--- src/rtl/iicmb_wb_sequencer_if.sv ---
// rtl/iicmb_wb_sequencer_if.sv - Wishbone link between the sequencer and the iicmb_m_wb controller
interface iicmb_wb_sequencer_if #(
    parameter int WB_ADDR_WIDTH = 2,
    parameter int WB_DATA_WIDTH = 8
);
    logic                     cyc_o;
    logic                     stb_o;
    logic                     we_o;
    logic [WB_ADDR_WIDTH-1:0] adr_o;
    logic [WB_DATA_WIDTH-1:0] dat_o;
    logic [WB_DATA_WIDTH-1:0] dat_i;
    logic                     ack_i;
    logic                     irq_i;

    modport master (
        output cyc_o, stb_o, we_o, adr_o, dat_o,
        input  dat_i, ack_i, irq_i
    );

    modport slave (
        input  cyc_o, stb_o, we_o, adr_o, dat_o,
        output dat_i, ack_i, irq_i
    );
endinterface

--- src/rtl/iicmb_wb_sequencer.sv ---
// rtl/iicmb_wb_sequencer.sv - Wishbone master expanding I2C transaction requests into iicmb_m_wb commands
module iicmb_wb_sequencer #(
    parameter int WB_ADDR_WIDTH  = 2,
    parameter int WB_DATA_WIDTH  = 8,
    parameter int LEN_WIDTH      = 8,
    parameter int TIMEOUT_CYCLES = 2000000
) (
    input  logic                 clk_i,
    input  logic                 rst_i,
    iicmb_wb_sequencer_if.master wb,
    input  logic                 req_valid,
    output logic                 req_ready,
    input  logic                 req_rnw,
    input  logic [3:0]           req_bus,
    input  logic [6:0]           req_addr,
    input  logic [LEN_WIDTH-1:0] req_len,
    input  logic                 wr_valid,
    output logic                 wr_ready,
    input  logic [7:0]           wr_data,
    output logic                 rd_valid,
    input  logic                 rd_ready,
    output logic [7:0]           rd_data,
    output logic                 done,
    output logic [1:0]           status
);
    localparam int TW = $clog2(TIMEOUT_CYCLES + 1);

    localparam logic [3:0] S_INIT     = 4'd0;
    localparam logic [3:0] S_IDLE     = 4'd1;
    localparam logic [3:0] S_BUS_DPR  = 4'd2;
    localparam logic [3:0] S_CMD_WR   = 4'd3;
    localparam logic [3:0] S_CMD_WAIT = 4'd4;
    localparam logic [3:0] S_CMD_RD   = 4'd5;
    localparam logic [3:0] S_ADDR_DPR = 4'd6;
    localparam logic [3:0] S_WR_WAIT  = 4'd7;
    localparam logic [3:0] S_WR_DPR   = 4'd8;
    localparam logic [3:0] S_RD_DPR   = 4'd9;
    localparam logic [3:0] S_RD_OUT   = 4'd10;
    localparam logic [3:0] S_DONE     = 4'd11;

    localparam logic [2:0] C_WRITE    = 3'b001;
    localparam logic [2:0] C_READ_ACK = 3'b010;
    localparam logic [2:0] C_READ_NAK = 3'b011;
    localparam logic [2:0] C_START    = 3'b100;
    localparam logic [2:0] C_STOP     = 3'b101;
    localparam logic [2:0] C_SET_BUS  = 3'b110;

    localparam logic [WB_ADDR_WIDTH-1:0] ADR_CSR  = WB_ADDR_WIDTH'(0);
    localparam logic [WB_ADDR_WIDTH-1:0] ADR_DPR  = WB_ADDR_WIDTH'(1);
    localparam logic [WB_ADDR_WIDTH-1:0] ADR_CMDR = WB_ADDR_WIDTH'(2);

    logic [3:0]               state;
    logic [2:0]               cmd;
    logic [3:0]               bus;
    logic [6:0]               addr;
    logic                     rnw;
    logic [LEN_WIDTH-1:0]     remaining;
    logic [7:0]               wbyte;
    logic [1:0]               pend_status;
    logic [1:0]               status_q;
    logic [7:0]               rd_data_q;
    logic                     rd_valid_q;
    logic                     wr_ready_q;
    logic [TW-1:0]            tcount;
    logic                     cyc;
    logic                     we;
    logic [WB_ADDR_WIDTH-1:0] adr;
    logic [WB_DATA_WIDTH-1:0] dat;

    logic                     acc_en;
    logic                     acc_we;
    logic [WB_ADDR_WIDTH-1:0] acc_adr;
    logic [WB_DATA_WIDTH-1:0] acc_dat;
    logic                     acc_done;
    logic                     st_nak;
    logic                     st_al;
    logic                     st_err;

    // Each access state describes the single Wishbone transfer it needs.
    always_comb begin
        acc_en  = 1'b1;
        acc_we  = 1'b1;
        acc_adr = ADR_DPR;
        acc_dat = '0;
        case (state)
            S_INIT:     begin acc_adr = ADR_CSR; acc_dat = WB_DATA_WIDTH'(8'hC0); end
            S_BUS_DPR:  acc_dat = WB_DATA_WIDTH'({4'b0000, bus});
            S_ADDR_DPR: acc_dat = WB_DATA_WIDTH'({addr, rnw});
            S_WR_DPR:   acc_dat = WB_DATA_WIDTH'(wbyte);
            S_RD_DPR:   acc_we  = 1'b0;
            S_CMD_WR:   begin acc_adr = ADR_CMDR; acc_dat = WB_DATA_WIDTH'({5'b00000, cmd}); end
            S_CMD_RD:   begin acc_adr = ADR_CMDR; acc_we = 1'b0; end
            default:    acc_en  = 1'b0;
        endcase
    end

    assign acc_done = cyc && wb.ack_i;
    assign st_nak   = wb.dat_i[6];
    assign st_al    = wb.dat_i[5];
    assign st_err   = wb.dat_i[4];

    always_ff @(posedge clk_i) begin
        if (!rst_i) begin
            state       <= S_INIT;
            cmd         <= 3'b000;
            bus         <= 4'h0;
            addr        <= 7'h00;
            rnw         <= 1'b0;
            remaining   <= '0;
            wbyte       <= 8'h00;
            pend_status <= 2'd0;
            status_q    <= 2'd0;
            rd_data_q   <= 8'h00;
            rd_valid_q  <= 1'b0;
            wr_ready_q  <= 1'b0;
            tcount      <= '0;
            cyc         <= 1'b0;
            we          <= 1'b0;
            adr         <= '0;
            dat         <= '0;
        end else begin
            if (cyc) begin
                if (wb.ack_i) begin
                    cyc <= 1'b0;
                    we  <= 1'b0;
                    adr <= '0;
                    dat <= '0;
                end
            end else if (acc_en) begin
                cyc <= 1'b1;
                we  <= acc_we;
                adr <= acc_adr;
                dat <= acc_dat;
            end

            case (state)
                S_INIT: if (acc_done) state <= S_IDLE;
                S_IDLE: if (req_valid) begin
                    rnw         <= req_rnw;
                    bus         <= req_bus;
                    addr        <= req_addr;
                    remaining   <= req_len;
                    pend_status <= 2'd0;
                    state       <= S_BUS_DPR;
                end
                S_BUS_DPR: if (acc_done) begin
                    cmd   <= C_SET_BUS;
                    state <= S_CMD_WR;
                end
                // irq is only looked at once the CMDR write has been acked.
                S_CMD_WR: if (acc_done) begin
                    tcount <= '0;
                    state  <= S_CMD_WAIT;
                end
                S_CMD_WAIT: begin
                    if (wb.irq_i) begin
                        state <= S_CMD_RD;
                    end else if (tcount >= TW'(TIMEOUT_CYCLES - 1)) begin
                        status_q <= 2'd3;
                        state    <= S_DONE;
                    end else begin
                        tcount <= tcount + TW'(1);
                    end
                end
                S_CMD_RD: if (acc_done) begin
                    if (st_al) begin
                        status_q <= 2'd2;
                        state    <= S_DONE;
                    end else if (st_err) begin
                        status_q <= 2'd3;
                        state    <= S_DONE;
                    end else if (st_nak && cmd != C_STOP) begin
                        pend_status <= 2'd1;
                        cmd         <= C_STOP;
                        state       <= S_CMD_WR;
                    end else begin
                        case (cmd)
                            C_SET_BUS: begin cmd <= C_START; state <= S_CMD_WR; end
                            C_START:   state <= S_ADDR_DPR;
                            C_WRITE: begin
                                if (remaining == '0) begin
                                    cmd   <= C_STOP;
                                    state <= S_CMD_WR;
                                end else if (rnw) begin
                                    cmd   <= (remaining == LEN_WIDTH'(1)) ? C_READ_NAK : C_READ_ACK;
                                    state <= S_CMD_WR;
                                end else begin
                                    state <= S_WR_WAIT;
                                end
                            end
                            C_READ_ACK, C_READ_NAK: state <= S_RD_DPR;
                            default: begin
                                status_q <= pend_status;
                                state    <= S_DONE;
                            end
                        endcase
                    end
                end
                S_ADDR_DPR: if (acc_done) begin
                    cmd   <= C_WRITE;
                    state <= S_CMD_WR;
                end
                // The byte transfers on the single cycle wr_ready is high.
                S_WR_WAIT: begin
                    if (wr_ready_q) begin
                        wr_ready_q <= 1'b0;
                        wbyte      <= wr_data;
                        remaining  <= remaining - LEN_WIDTH'(1);
                        state      <= S_WR_DPR;
                    end else if (wr_valid) begin
                        wr_ready_q <= 1'b1;
                    end
                end
                S_WR_DPR: if (acc_done) begin
                    cmd   <= C_WRITE;
                    state <= S_CMD_WR;
                end
                S_RD_DPR: if (acc_done) begin
                    rd_data_q  <= wb.dat_i[7:0];
                    rd_valid_q <= 1'b1;
                    state      <= S_RD_OUT;
                end
                S_RD_OUT: if (rd_ready) begin
                    rd_valid_q <= 1'b0;
                    remaining  <= remaining - LEN_WIDTH'(1);
                    if (remaining == LEN_WIDTH'(1)) begin
                        cmd <= C_STOP;
                    end else begin
                        cmd <= (remaining == LEN_WIDTH'(2)) ? C_READ_NAK : C_READ_ACK;
                    end
                    state <= S_CMD_WR;
                end
                S_DONE:  state <= S_IDLE;
                default: state <= S_INIT;
            endcase
        end
    end

    assign wb.cyc_o  = cyc;
    assign wb.stb_o  = cyc;
    assign wb.we_o   = we;
    assign wb.adr_o  = adr;
    assign wb.dat_o  = dat;
    assign req_ready = (state == S_IDLE);
    assign done      = (state == S_DONE);
    assign status    = status_q;
    assign wr_ready  = wr_ready_q;
    assign rd_valid  = rd_valid_q;
    assign rd_data   = rd_data_q;
endmodule

--- src/flat_wrapper.sv ---
// flat-port wrapper written by rule: the top's interface ports become plain ports
module iicmb_wb_sequencer_flat 
#(
    parameter int WB_ADDR_WIDTH  = 2,
    parameter int WB_DATA_WIDTH  = 8,
    parameter int LEN_WIDTH      = 8,
    parameter int TIMEOUT_CYCLES = 2000000
)
  (clk_i, rst_i, req_valid, req_ready, req_rnw, req_bus, req_addr, req_len, wr_valid, wr_ready, wr_data, rd_valid, rd_ready, rd_data, done, status, wb_cyc_o, wb_stb_o, wb_we_o, wb_adr_o, wb_dat_o, wb_dat_i, wb_ack_i, wb_irq_i);
  iicmb_wb_sequencer_if #(.WB_ADDR_WIDTH(WB_ADDR_WIDTH), .WB_DATA_WIDTH(WB_DATA_WIDTH)) wb_i ();
  input  logic clk_i;
  input  logic rst_i;
  input  logic req_valid;
  output logic req_ready;
  input  logic req_rnw;
  input  logic [3:0] req_bus;
  input  logic [6:0] req_addr;
  input  logic [LEN_WIDTH-1:0] req_len;
  input  logic wr_valid;
  output logic wr_ready;
  input  logic [7:0] wr_data;
  output logic rd_valid;
  input  logic rd_ready;
  output logic [7:0] rd_data;
  output logic done;
  output logic [1:0] status;
  output wire logic [$bits(wb_i.cyc_o)-1:0] wb_cyc_o;
  output wire logic [$bits(wb_i.stb_o)-1:0] wb_stb_o;
  output wire logic [$bits(wb_i.we_o)-1:0] wb_we_o;
  output wire logic [$bits(wb_i.adr_o)-1:0] wb_adr_o;
  output wire logic [$bits(wb_i.dat_o)-1:0] wb_dat_o;
  input wire logic [$bits(wb_i.dat_i)-1:0] wb_dat_i;
  input wire logic [$bits(wb_i.ack_i)-1:0] wb_ack_i;
  input wire logic [$bits(wb_i.irq_i)-1:0] wb_irq_i;
  assign wb_cyc_o = wb_i.cyc_o;
  assign wb_stb_o = wb_i.stb_o;
  assign wb_we_o = wb_i.we_o;
  assign wb_adr_o = wb_i.adr_o;
  assign wb_dat_o = wb_i.dat_o;
  assign wb_i.dat_i = wb_dat_i;
  assign wb_i.ack_i = wb_ack_i;
  assign wb_i.irq_i = wb_irq_i;
  iicmb_wb_sequencer #(.WB_ADDR_WIDTH(WB_ADDR_WIDTH), .WB_DATA_WIDTH(WB_DATA_WIDTH), .LEN_WIDTH(LEN_WIDTH), .TIMEOUT_CYCLES(TIMEOUT_CYCLES)) u_core (.clk_i(clk_i), .rst_i(rst_i), .wb(wb_i), .req_valid(req_valid), .req_ready(req_ready), .req_rnw(req_rnw), .req_bus(req_bus), .req_addr(req_addr), .req_len(req_len), .wr_valid(wr_valid), .wr_ready(wr_ready), .wr_data(wr_data), .rd_valid(rd_valid), .rd_ready(rd_ready), .rd_data(rd_data), .done(done), .status(status));
endmodule
--- config.mk ---
export PLATFORM = asap7
export DESIGN_NAME = iicmb_wb_sequencer_flat
export DESIGN_NICKNAME = d
export VERILOG_FILES = /design/src/rtl/iicmb_wb_sequencer_if.sv /design/src/rtl/iicmb_wb_sequencer.sv /design/src/flat_wrapper.sv
export SDC_FILE = /design/constraint.sdc
export NUM_CORES = 1
export LEC_CHECK = 0
export BUFFER_PORTS_ARGS = -buffer_cell BUFx2_ASAP7_75t_R
export CORE_ASPECT_RATIO = 0.6
export CORE_MARGIN = 0.5
export CORE_UTILIZATION = 59
export CORNER = BC
export CTS_CLUSTER_DIAMETER = 20
export CTS_CLUSTER_SIZE = 8
export DETAILED_ROUTE_END_ITERATION = 10
export PLACE_DENSITY = 0.83
export SYNTH_ARGS = -nofsm -noshare
export SYNTH_HDL_FRONTEND = slang
export SYNTH_SLANG_ARGS = --single-unit
--- constraint.sdc ---
# times in ps, capacitances in fF
create_clock -name clk_i -period 334 [get_ports clk_i]
set_input_delay 66.8 -clock clk_i [delete_from_list [all_inputs] [get_ports clk_i]]
set_output_delay 66.8 -clock clk_i [all_outputs]
set_load 5 [all_outputs]
### Word level (Yosys, flattened, before mapping)

Index checks and enable logic that the tools add are counted.

* bitwise gates (word level): 0
* order comparisons: 1
* muxes and demuxes: 74
* reduce and logical (&&, ||, !) cells: 29
* shift operators: 0
* $add $sub $neg: 2
* multipliers: 0
* eq/ne operators: 41
* div/mod/pow operators: 0

Operators with widths (count)
* 21-bit two-way mux: 3
* 4-bit two-way mux: 14
* 8-bit two-way mux: 6
* 21-bit one-hot mux with 2 select lines: 1
* 4-bit one-hot mux with 10 select lines: 1
* 8-bit one-hot mux with 5 select lines: 1
* 3-bit two-way mux: 11
* 2-bit two-way mux: 15
* 8-bit one-hot mux with 3 select lines: 1
* 21-bit by 1-bit adder with 21-bit output (second input constant): 1
* 21-bit greater-or-equal comparator (second input constant): 1
* 2-bit by 1-bit inequality test with 1-bit output (second input constant): 10
* 9-bit AND reduction: 2
* 4-bit by 3-bit equality test with 1-bit output (second input constant): 4
* 4-bit equality test (second input constant): 4
* 4-bit one-hot mux with 4 select lines: 1
* 1-bit two-way mux: 14
* 2-bit inequality test (second input constant): 7
* 2-bit one-hot mux with 2 select lines: 3
* 3-bit one-hot mux with 4 select lines: 1
* 6-bit AND reduction: 2
* 2-bit nonzero test: 5
* 4-bit by 2-bit equality test with 1-bit output (second input constant): 2
* 8-bit by 1-bit equality test with 1-bit output (second input constant): 1
* 25 further kinds: 36

* memory bits (read-only): 0
* output and inout port bits: 27
* input bits: 43
* RAM bits: 0
* latch bits: 0
* register bits after elaboration: 82
* logic and storage cells: 164
* memories kept: 0

### Longest topological paths before layout

Gate-level depths: netlist of the first run.

* word-level depth: 10
* depth in mapped cells: 9
* gate-level depth less buffers: 6

### Worst setup path after synthesis of the first run

No wires, ideal clock.

* path kind: reg2reg
* from: register u_core.tcount[1]
* to: register u_core.tcount[19]
* path buffers: 1
* arrival: 236.5 ps
* clock period less this slack: 246.0 ps
* path slack: 88.0 ps
* stages on the path, launching flop included: 8
* required time: 324.6 ps
* path through: DFFHQNx1 > BUFx6f > OR4x2 > OR3x2 > OR5x1 > OR4x1 > XNOR2x1 > AO32x1

* longest elaborated chain between the ends: 4

Ends and longest elaborated chain
* start, declared: line iicmb_wb_sequencer.sv:64 `logic [TW-1:0] tcount;`
* start signal, assigned: line iicmb_wb_sequencer.sv:162 `tcount <= tcount + TW'(1);`
* 21-bit by 1-bit adder with 21-bit output: line iicmb_wb_sequencer.sv:162
* 21-bit two-way mux: line iicmb_wb_sequencer.sv:158 `end else if (tcount >= TW'(TIMEOUT_CYCLES - 1)) begin`
* 21-bit two-way mux: line iicmb_wb_sequencer.sv:156 `if (wb.irq_i) begin`
* 21-bit one-hot mux with 2 select lines: line iicmb_wb_sequencer.sv:136 `case (state)`

Parallel ways exist; a longest one is shown, timed or not. The select of a mux whose other input is x is not followed.
A chain may end at the register's enable or synchronous reset.

### Final worst setup path of the first run

* from: register u_core.state[0]
* to: output req_ready

* longest elaborated chain between the ends: 1

Ends and longest elaborated chain
* start, declared: line iicmb_wb_sequencer.sv:52 `logic [3:0] state;`
* start signal, assigned: line iicmb_wb_sequencer.sv:104 `state <= S_INIT;`
* start signal, assigned: line iicmb_wb_sequencer.sv:137 `S_INIT: if (acc_done) state <= S_IDLE;`
* start signal, assigned: line iicmb_wb_sequencer.sv:144 `state <= S_BUS_DPR;`
* 4-bit by 1-bit equality test with 1-bit output: line iicmb_wb_sequencer.sv:244 `assign req_ready = (state == S_IDLE);`
* end, declared: line flat_wrapper.sv:14 `output logic req_ready;`

Every way passes these cells.

==> results of run 1 <==
-- cell families (layout without fill, tap and decap cells) --
| logic type | Yosys count | after routing | share of synthesized area |
|---|---|---|---|
| compound gates | 178 | 178 | 0.302 |
| flops | 81 | 81 | 0.342 |
| buf+inv | 98 | 150 | 0.0816 |
| simple gates | 193 | 193 | 0.261 |
| xor+xnor | 6 | 6 | 0.0141 |
-- metrics by stage --
| stage | power (mW) | std cells | setup slack, ps | cell area (um2) | utilization |
|---|---|---|---|---|---|
| after floorplan | 0.953 | 556 | 88.0 | 69.1 | - |
| after global placement | 1.01 | 652 | 73.4 | 73.5 | 0.651 |
| after detailed placement | 1.02 | 652 | 68.7 | 73.5 | 0.651 |
| after CTS | 1.25 | 668 | 46.7 | 75.2 | 0.666 |
| after global routing | 1.29 | 668 | 38.2 | 75.2 | 0.666 |
| final | 1.26 | 668 | 44.2 | 75.2 | 0.666 |
-- final timing paths --
kind	slack [ps]	startpoint	to	cells past startpoint
worst min-delay path	35	u_core.wb.dat_o[0]	u_core.wb.dat_o[0]	1
worst max register to register	60	u_core.state[2]	u_core.tcount[11]	6
worst max-delay path	44	u_core.state[0]	req_ready	4
worst min register to register	35	u_core.wb.dat_o[0]	u_core.wb.dat_o[0]	1
-- per-layer routing --
| layer | wire length, um | GRT usage | part of all wire |
|---|---|---|---|
| M5 | 26 | 0.0206 | 0.018 |
| M2 | 558 | 0.333 | 0.39 |
| M4 | 239 | 0.0536 | 0.17 |
| M6 | 0 | 0 | 0 |
| M7 | 0 | 0 | 0 |
| M3 | 615 | 0.215 | 0.43 |
-- layout make-up --
type	instances	area (um2)
Clock buffer	11	1.27
Clock inverter	5	0.452
Fill cell	583	37.7
Inverter	57	2.49
Multi-Input combinational cell	377	39.9
Sequential cell	81	23.6
Tap cell	60	1.75
Timing Repair Buffer	77	5.73
-- cells in the final DEF (no fill, tap or decap), types with 4 or more instances in the layout --
cell,instances
AND2x2,24
AND3x1,32
AND4x1,8
AND5x1,8
AO21x1,29
AO221x1,4
AO22x1,4
AO32x1,7
AOI21x1,17
BUFx2,69
BUFx3,8
BUFx4,9
DFFHQNx1,81
INVx1,57
NAND2x1,47
NOR2x1,13
OA211x2,38
OA21x2,36
OA22x2,9
OAI21x1,17
OAI22x1,6
OR2x2,11
OR3x1,23
OR4x1,12
OR5x1,8
-- power by group --
part	switching, mW	internal (mW)	total (mW)
combinational	0.301	0.233	0.534
sequential	0.0421	0.438	0.480
clock	0.140	0.102	0.242
total	0.483	0.773	1.26
-- state kept, by name, indices dropped and copies added, names as in the netlist, 3 cells and up --
register	count
u_core.remaining	8
u_core.state	4
u_core.tcount	21
u_core.wb.dat_o	8
u_core.cmd	3
u_core.addr	7
u_core.bus	4
u_core.rd_data	8
u_core.wbyte	8
==> results.toml, run 1 <==
[detailed_routing]
antenna_left = 0
wl_per_cell_um = 2.15
dr.pass1.iters = 4
routed_wl_mm = 1.44
vias = 5497
vias_per_cell = 8.23
drc = 0
drt_iter0_markers = 163

[synthesis]
yosysMostFrequentCell = "DFFHQNx1"
netlist_area_um2 = 69.1
syn_inst = 556
synth.yosys.seq_area_share = 0.342
synth_area_leader_cell = "DFFHQNx1"
synthArstFlopShare = 0
synth_fp_nets = 599
synth_common_cells = "DFFHQNx1 (81), INVx1 (57), NAND2x1 (47)"
yosysUniqueCellTypes = 38
ys_warn_count = 1
synth_flop_cell = "DFFHQNx1"
synth_area_per_cell_um2 = 0.124
yosys.area.top_type_share = 0.342
synth_area_leaders = "DFFHQNx1 (34%), OA211x2 (6.4%), NAND2x1 (5.9%), OA21x2 (5.3%), AND3x1 (4.0%)"
ys_seq_elements = 81

[clock_tree]
cts-resized-gates = 0
root_buffer = "BUFx4"
cts_tree = "done"
postCtsSetupBuffers = 0
clockBufferDepth = 2
hold_buffers = 0
clock_latency_ps = 49
numCtsBuffers = 9
cts_max_level = 3
clkSinkCount = 81
path_clk_slew_ps = 20

[status]
status = "complete, no violations"

[global_routing]
grt_pass1_vias = 4825
overflow = 0
grt_pass1_wl_mm = 2.30
track_usage = 0.127
grt_start_max_net_pins = 40

[setup_path]
crit_path_top_delay_cell = "DFFHQNx1"
cp.arrival_ps = 223
critPathKind = "reg -> out"
path_cells = "INVx1 > AND2x2 > AND3x1 > BUFx2"
endpoint_kind = "output pin"
cp_max_fo = 12
slowest_delay_ps = 53
crit_family = "buffers and inverters"
required_ps = 267
path_buf_inv = 2
start_kind = "flip-flop"

[floorplan]
row_count = 30
die_h_um = 9.39
core_area_um2 = 113
start_util = 0.613
die-area_um2 = 141
ios = 70
die_x_um = 15.0

[finish]
area_growth_syn_to_layout_pct = 8.75
nets = 646
drive_gt1_frac = 0.368
diodes = 0

[power_and_ir_drop]
power.leakage_nw = 48.2
ir_drop_v = 0.00560
powerDensity_nw_per_um2 = 16700

[sta]
worst_pin_slew_ps = 109
fin_skew_ps = 3.58
maxSlewViolCount = 0
setup_tns_ps = 0
max_freq_ghz = 3.45
setup_violations = 0
hold_slack_ps = 35.0
hold_viol = 0
fin_crit_sh = 0.868
slew_headroom = 0.660
grt_setup_unrepaired = "no"
min_period_ps = 290

[placement]
port_buffers = 69
dp_hpwl_mm = 1.09
globalplace.congestion = 0.576

[min_path]
hp-class = "reg -> reg"

[flow_run]
cap_violations = 0
Power figures use the tool's default switching activity.
==> inputs of run 2 (changes only) <==
ABC_AREA = 1   (was default)
CORE_UTILIZATION = 60   (was 59)
==> results.toml, run 2 <==
[setup_path]
crit_path_top_delay_cell = "DFFHQNx1"
critPathKind = "reg -> out"
cp.arrival_ps = 215
timing.critical_path.from = "u_core.state[0]"
path_cells = "NOR2x1 > INVx1 > NOR2x1 > BUFx2"
r2r_setup_slack_ps = 58
start_kind = "flip-flop"
reg2reg_from = "u_core.state[0]"
endpoint_kind = "output pin"
cp_common_cell = "NOR2x1"
required_ps = 267
cp_max_fo = 7
rr_worst_depth = 7
slowest_delay_ps = 74

[synthesis]
synth_common_cells = "NAND2x1 (108), INVx1 (83), DFFHQNx1 (81)"
synth.yosys.seq_area_share = 0.278
yosysMostFrequentCell = "NAND2x1"
netlist_area_um2 = 84.8
synthArstFlopShare = 0
syn_inst = 694
yosys.area.top_type_share = 0.278
ys_seq_elements = 81
synth_area_per_cell_um2 = 0.122
ys_warn_count = 1
synth_fp_nets = 737
synth_flop_cell = "DFFHQNx1"
yosysUniqueCellTypes = 35
synth_area_leader_cell = "DFFHQNx1"
synth_area_leaders = "DFFHQNx1 (28%), NAND2x1 (11%), AOI21x1 (9.4%), NOR2x1 (7.4%), NAND3x1 (7.0%)"

[clock_tree]
cts-resized-gates = 0
hold_buffers = 0
postCtsSetupBuffers = 0
cts_tree = "done"
clkSinkCount = 81
root_buffer = "BUFx4"
numCtsBuffers = 9
clockBufferDepth = 2
path_clk_slew_ps = 22
clock_latency_ps = 49
cts_max_level = 3

[floorplan]
core_area_um2 = 136
die-area_um2 = 167
start_util = 0.623
ios = 70
die_x_um = 16.4
die_h_um = 10.2
row_count = 33

[global_routing]
grt_start_max_net_pins = 36
grt_pass1_wl_mm = 2.64
track_usage = 0.124
overflow = 0
grt_pass1_vias = 5607

[sta]
setup_tns_ps = 0
hold_viol = 0
setup_violations = 0
slew_headroom = 0.559
fin_skew_ps = 3.72
maxSlewViolCount = 0
min_period_ps = 282
fin_crit_sh = 0.844
worst_pin_slew_ps = 141
max_freq_ghz = 3.55
grt_setup_unrepaired = "no"

[finish]
layout_common_cells = "NAND2x1 (108), INVx1 (82), DFFHQNx1 (81)"
nets = 789
max_flop_register = "u_core.tcount"
area_growth_syn_to_layout_pct = 8.03
largest_register_ffs = 21
final_common_cell = "NAND2x1"
finish.utilization = 0.673
diodes = 0
drive_gt1_frac = 0.269
instances_no_fill = 817

[detailed_routing]
antenna_left = 0
routed_wl_mm = 1.63
vias_per_cell = 7.37
vias = 6025
drc = 0
dr.pass1.iters = 4
drt_iter0_markers = 110
wl_per_cell_um = 1.99

[power_and_ir_drop]
power.total_mw = 1.32
power.leakage_nw = 58.0
powerDensity_nw_per_um2 = 14400
ir_drop_v = 0.00719

[flow_run]
cap_violations = 0

[placement]
dp_hpwl_mm = 1.27
placed_cells = 801
port_buffers = 69
globalplace.congestion = 0.581

[min_path]
hp-class = "in -> reg"
hold_depth = 3
min-delay-start = "req_len[5]"

[status]
status = "complete, no violations"
==> run 2: area by class of cell <==
class / instances / area, um2
clock buffers: 13 / 2.46
clock inverters: 3 / 0.539
fillers: 691 / 44.5
inverters: 94 / 4.53
multi-input cells: 486 / 53.1
flip-flops and latches: 81 / 23.6
well taps: 66 / 1.92
repair buffers: 74 / 5.47
==> run 2: power breakdown <==
part | switching, mW | leakage (nW) | total [mW] | internal (mW)
registers | 0.0494 | 13.3 | 0.478 | 0.429
clock network | 0.149 | 2.56 | 0.361 | 0.212
logic | 0.306 | 42.1 | 0.480 | 0.174
total | 0.504 | 58.0 | 1.32 | 0.814
==> run 2: worst paths after layout <==
path,to
worst min register to register,u_core.status[1]
worst max-delay path,done
worst min-delay path,u_core.remaining[5]
worst max register to register,u_core.remaining[7]
==> run 2: routing by layer <==
metal | global-route usage | wire [um]
M7 | 0 | 0
M6 | 0 | 1
M5 | 0.0253 | 34
M4 | 0.0462 | 221
M3 | 0.215 | 693
M2 | 0.322 | 675
==> run 2: kinds of logic after synthesis <==
kind of cell,count (synthesis),share of synthesized area
compound gates,182,0.242
simple gates,291,0.360
flops,81,0.278
xor+xnor,13,0.0246
buf+inv,127,0.0957
==> run 2: worst max-delay path, delay by kind of cell, from the launching register on <==
family,cells,cell delay (ps)
DFF,1,74
buffers and inverters,2,43
and+or+nand+nor,2,48
==> run 2: per-stage QoR <==
| stage | hold WS, ps | setup WS (ps) | area, um2 |
|---|---|---|---|
| 3_5_place_dp | 43.9 | 63.1 | 88.6 |
| 5_1_grt | 28.1 | 45.4 | 91.6 |
| 3_3_place_gp | 43.0 | 69.7 | 88.6 |
| 4_1_cts | 29.2 | 52.3 | 91.6 |
| 6_report | 30.4 | 52.0 | 91.6 |
| 2_1_floorplan | 44.2 | 125 | 84.8 |
==> inputs of run 3 (changes only) <==
CORE_UTILIZATION = 54   (was 60)
PLACE_DENSITY = 0.79   (was 0.83)
clock period = 244 ps   (was 334 ps; I/O delays follow)
==> results.toml, run 3 (synthesis results as in run 2) <==
[sta]
fin_crit_sh = 0.974
fin_skew_ps = 4.15
maxSlewViolCount = 0
setup_tns_ps = 0
grt_setup_unrepaired = "no"
worst_pin_slew_ps = 85.0
hold_viol = 0
slew_headroom = 0.734
setup_violations = 0
min_period_ps = 238
max_freq_ghz = 4.21

[floorplan]
die-area_um2 = 184
start_util = 0.558
die_h_um = 10.7
row_count = 35
ios = 70
die_x_um = 17.2
core_area_um2 = 152

[global_routing]
overflow = 0
track_usage = 0.117
grt_start_max_net_pins = 36
grt_pass1_wl_mm = 2.75
grt_pass1_vias = 5683

[setup_path]
crit_family = "buffers and inverters"
cp.arrival_ps = 189
critPathKind = "reg -> out"
r2r_setup_slack_ps = 8
path_buf_inv = 3
r2r_end = "u_core.tcount[17]"
crit_path_top_delay_cell = "DFFHQNx1"
path_cells = "BUFx6f > INVx8 > NAND2x2 > NOR2x1 > BUFx2"
required_ps = 195
cp_max_fo = 4
slowest_delay_ps = 52
start_kind = "flip-flop"
endpoint_kind = "output pin"
rr_worst_depth = 9
reg2reg_from = "u_core.tcount[0]"

[detailed_routing]
dr.pass1.iters = 4
antenna_left = 0
routed_wl_mm = 1.73
vias_per_cell = 7.32
drt_iter0_markers = 111
vias = 6220
drc = 0
wl_per_cell_um = 2.04

[finish]
area_growth_syn_to_layout_pct = 11.2
layout_common_cells = "NAND2x1 (108), INVx1 (82), DFFHQNx1 (79)"
drive_gt1_frac = 0.299
finish.utilization = 0.620
largest_register_ffs = 21
nets = 818
final_common_cell = "NAND2x1"
fillers = 768
max_flop_register = "u_core.tcount"
diodes = 0

[placement]
port_buffers = 69
globalplace.congestion = 0.625
dp_hpwl_mm = 1.36

[status]
status = "complete, no violations"

[min_path]
holdPathEnd = "u_core.remaining[5]"
min-delay-start = "req_len[5]"
hold_depth = 3
hp-class = "in -> reg"

[clock_tree]
cts_max_level = 3
clock_latency_ps = 50
root_buffer = "BUFx4"
cts_tree = "done"
clkSinkCount = 81
numCtsBuffers = 9
clockBufferDepth = 2
path_clk_slew_ps = 21

[power_and_ir_drop]
power.leakage_nw = 62.1
ir_drop_v = 0.0101
powerDensity_nw_per_um2 = 19200

[flow_run]
cap_violations = 0
-- run 3: tightest hold or removal path, stage by stage --
cell and delay [ps]:
BUFx2 12, AOI21x1 8, AOI21x1 6
-- run 3: where the power goes --
part | switching [mW] | total [mW] | internal, mW
sequential | 0.0505 | 0.638 | 0.588
clock | 0.208 | 0.446 | 0.238
combinational | 0.448 | 0.730 | 0.282
-- run 3: repair_timing --
| action | in CTS | in global routing |
|---|---|---|
| resized for setup | 1 | 1 |
| setup buffers | 0 | 10 |
| hold endpoints to repair | 0 | 0 |
| pin swaps | 0 | 1 |
| hold buffers | 0 | 0 |
| endpoints found under the setup margin | 1 | 2 |
-- run 3: how the worst max path moves through the flow --
stage	startpoint	to	slack [ps]	cells past startpoint
final	u_core.state[0]	req_ready	6	5
after global routing	u_core.state[0]	req_ready	0.8	5
after CTS	u_core.state[1]	req_ready	3	4
after detailed placement	u_core.state[2]	u_core.remaining[0]	3	8
after global placement	u_core.state[2]	u_core.remaining[0]	10	8
after floorplan	u_core.tcount[0]	u_core.tcount[11]	35	9
-- run 3: layout make-up --
type                       count  area [um2]  area share
multi-input combinational    486        53.1       0.563
sequential                    81        23.6       0.251
timing repair buffer         103        8.35      0.0886
inverter                      94        4.53      0.0481
tap                           70        2.04      0.0216
clock buffer                  12        2.03      0.0215
clock inverter                 4       0.627     0.00665
-- run 3: metrics by stage --
| stage | instances | area, um2 | power [mW] | hold slack [ps] | setup WS, ps |
|---|---|---|---|---|---|
| finish | 850 | 94.3 | 1.82 | 13.6 | 6.45 |
| global route | 850 | 94.3 | 1.86 | 11.8 | 0.809 |
| CTS | 840 | 93.4 | 1.77 | 12.4 | 3.39 |
| detailed placement | 824 | 90.7 | 1.35 | 44.2 | 3.15 |
| global placement | 824 | 90.7 | 1.34 | 43.4 | 10.2 |
| floorplan | 694 | 84.8 | 1.28 | 44.2 | 35.2 |
-- run 3: routing by layer --
metal  part of all wire  up-vias  wire length, um  GRT usage
M1                    -     2417                -          -
M5                0.022        0               38     0.0220
M6                    0        0                0          0
M2                 0.43     3318              736      0.305
M7                    0        -                0          0
M3                 0.43      406              744      0.206
M4                 0.12       79              210     0.0371
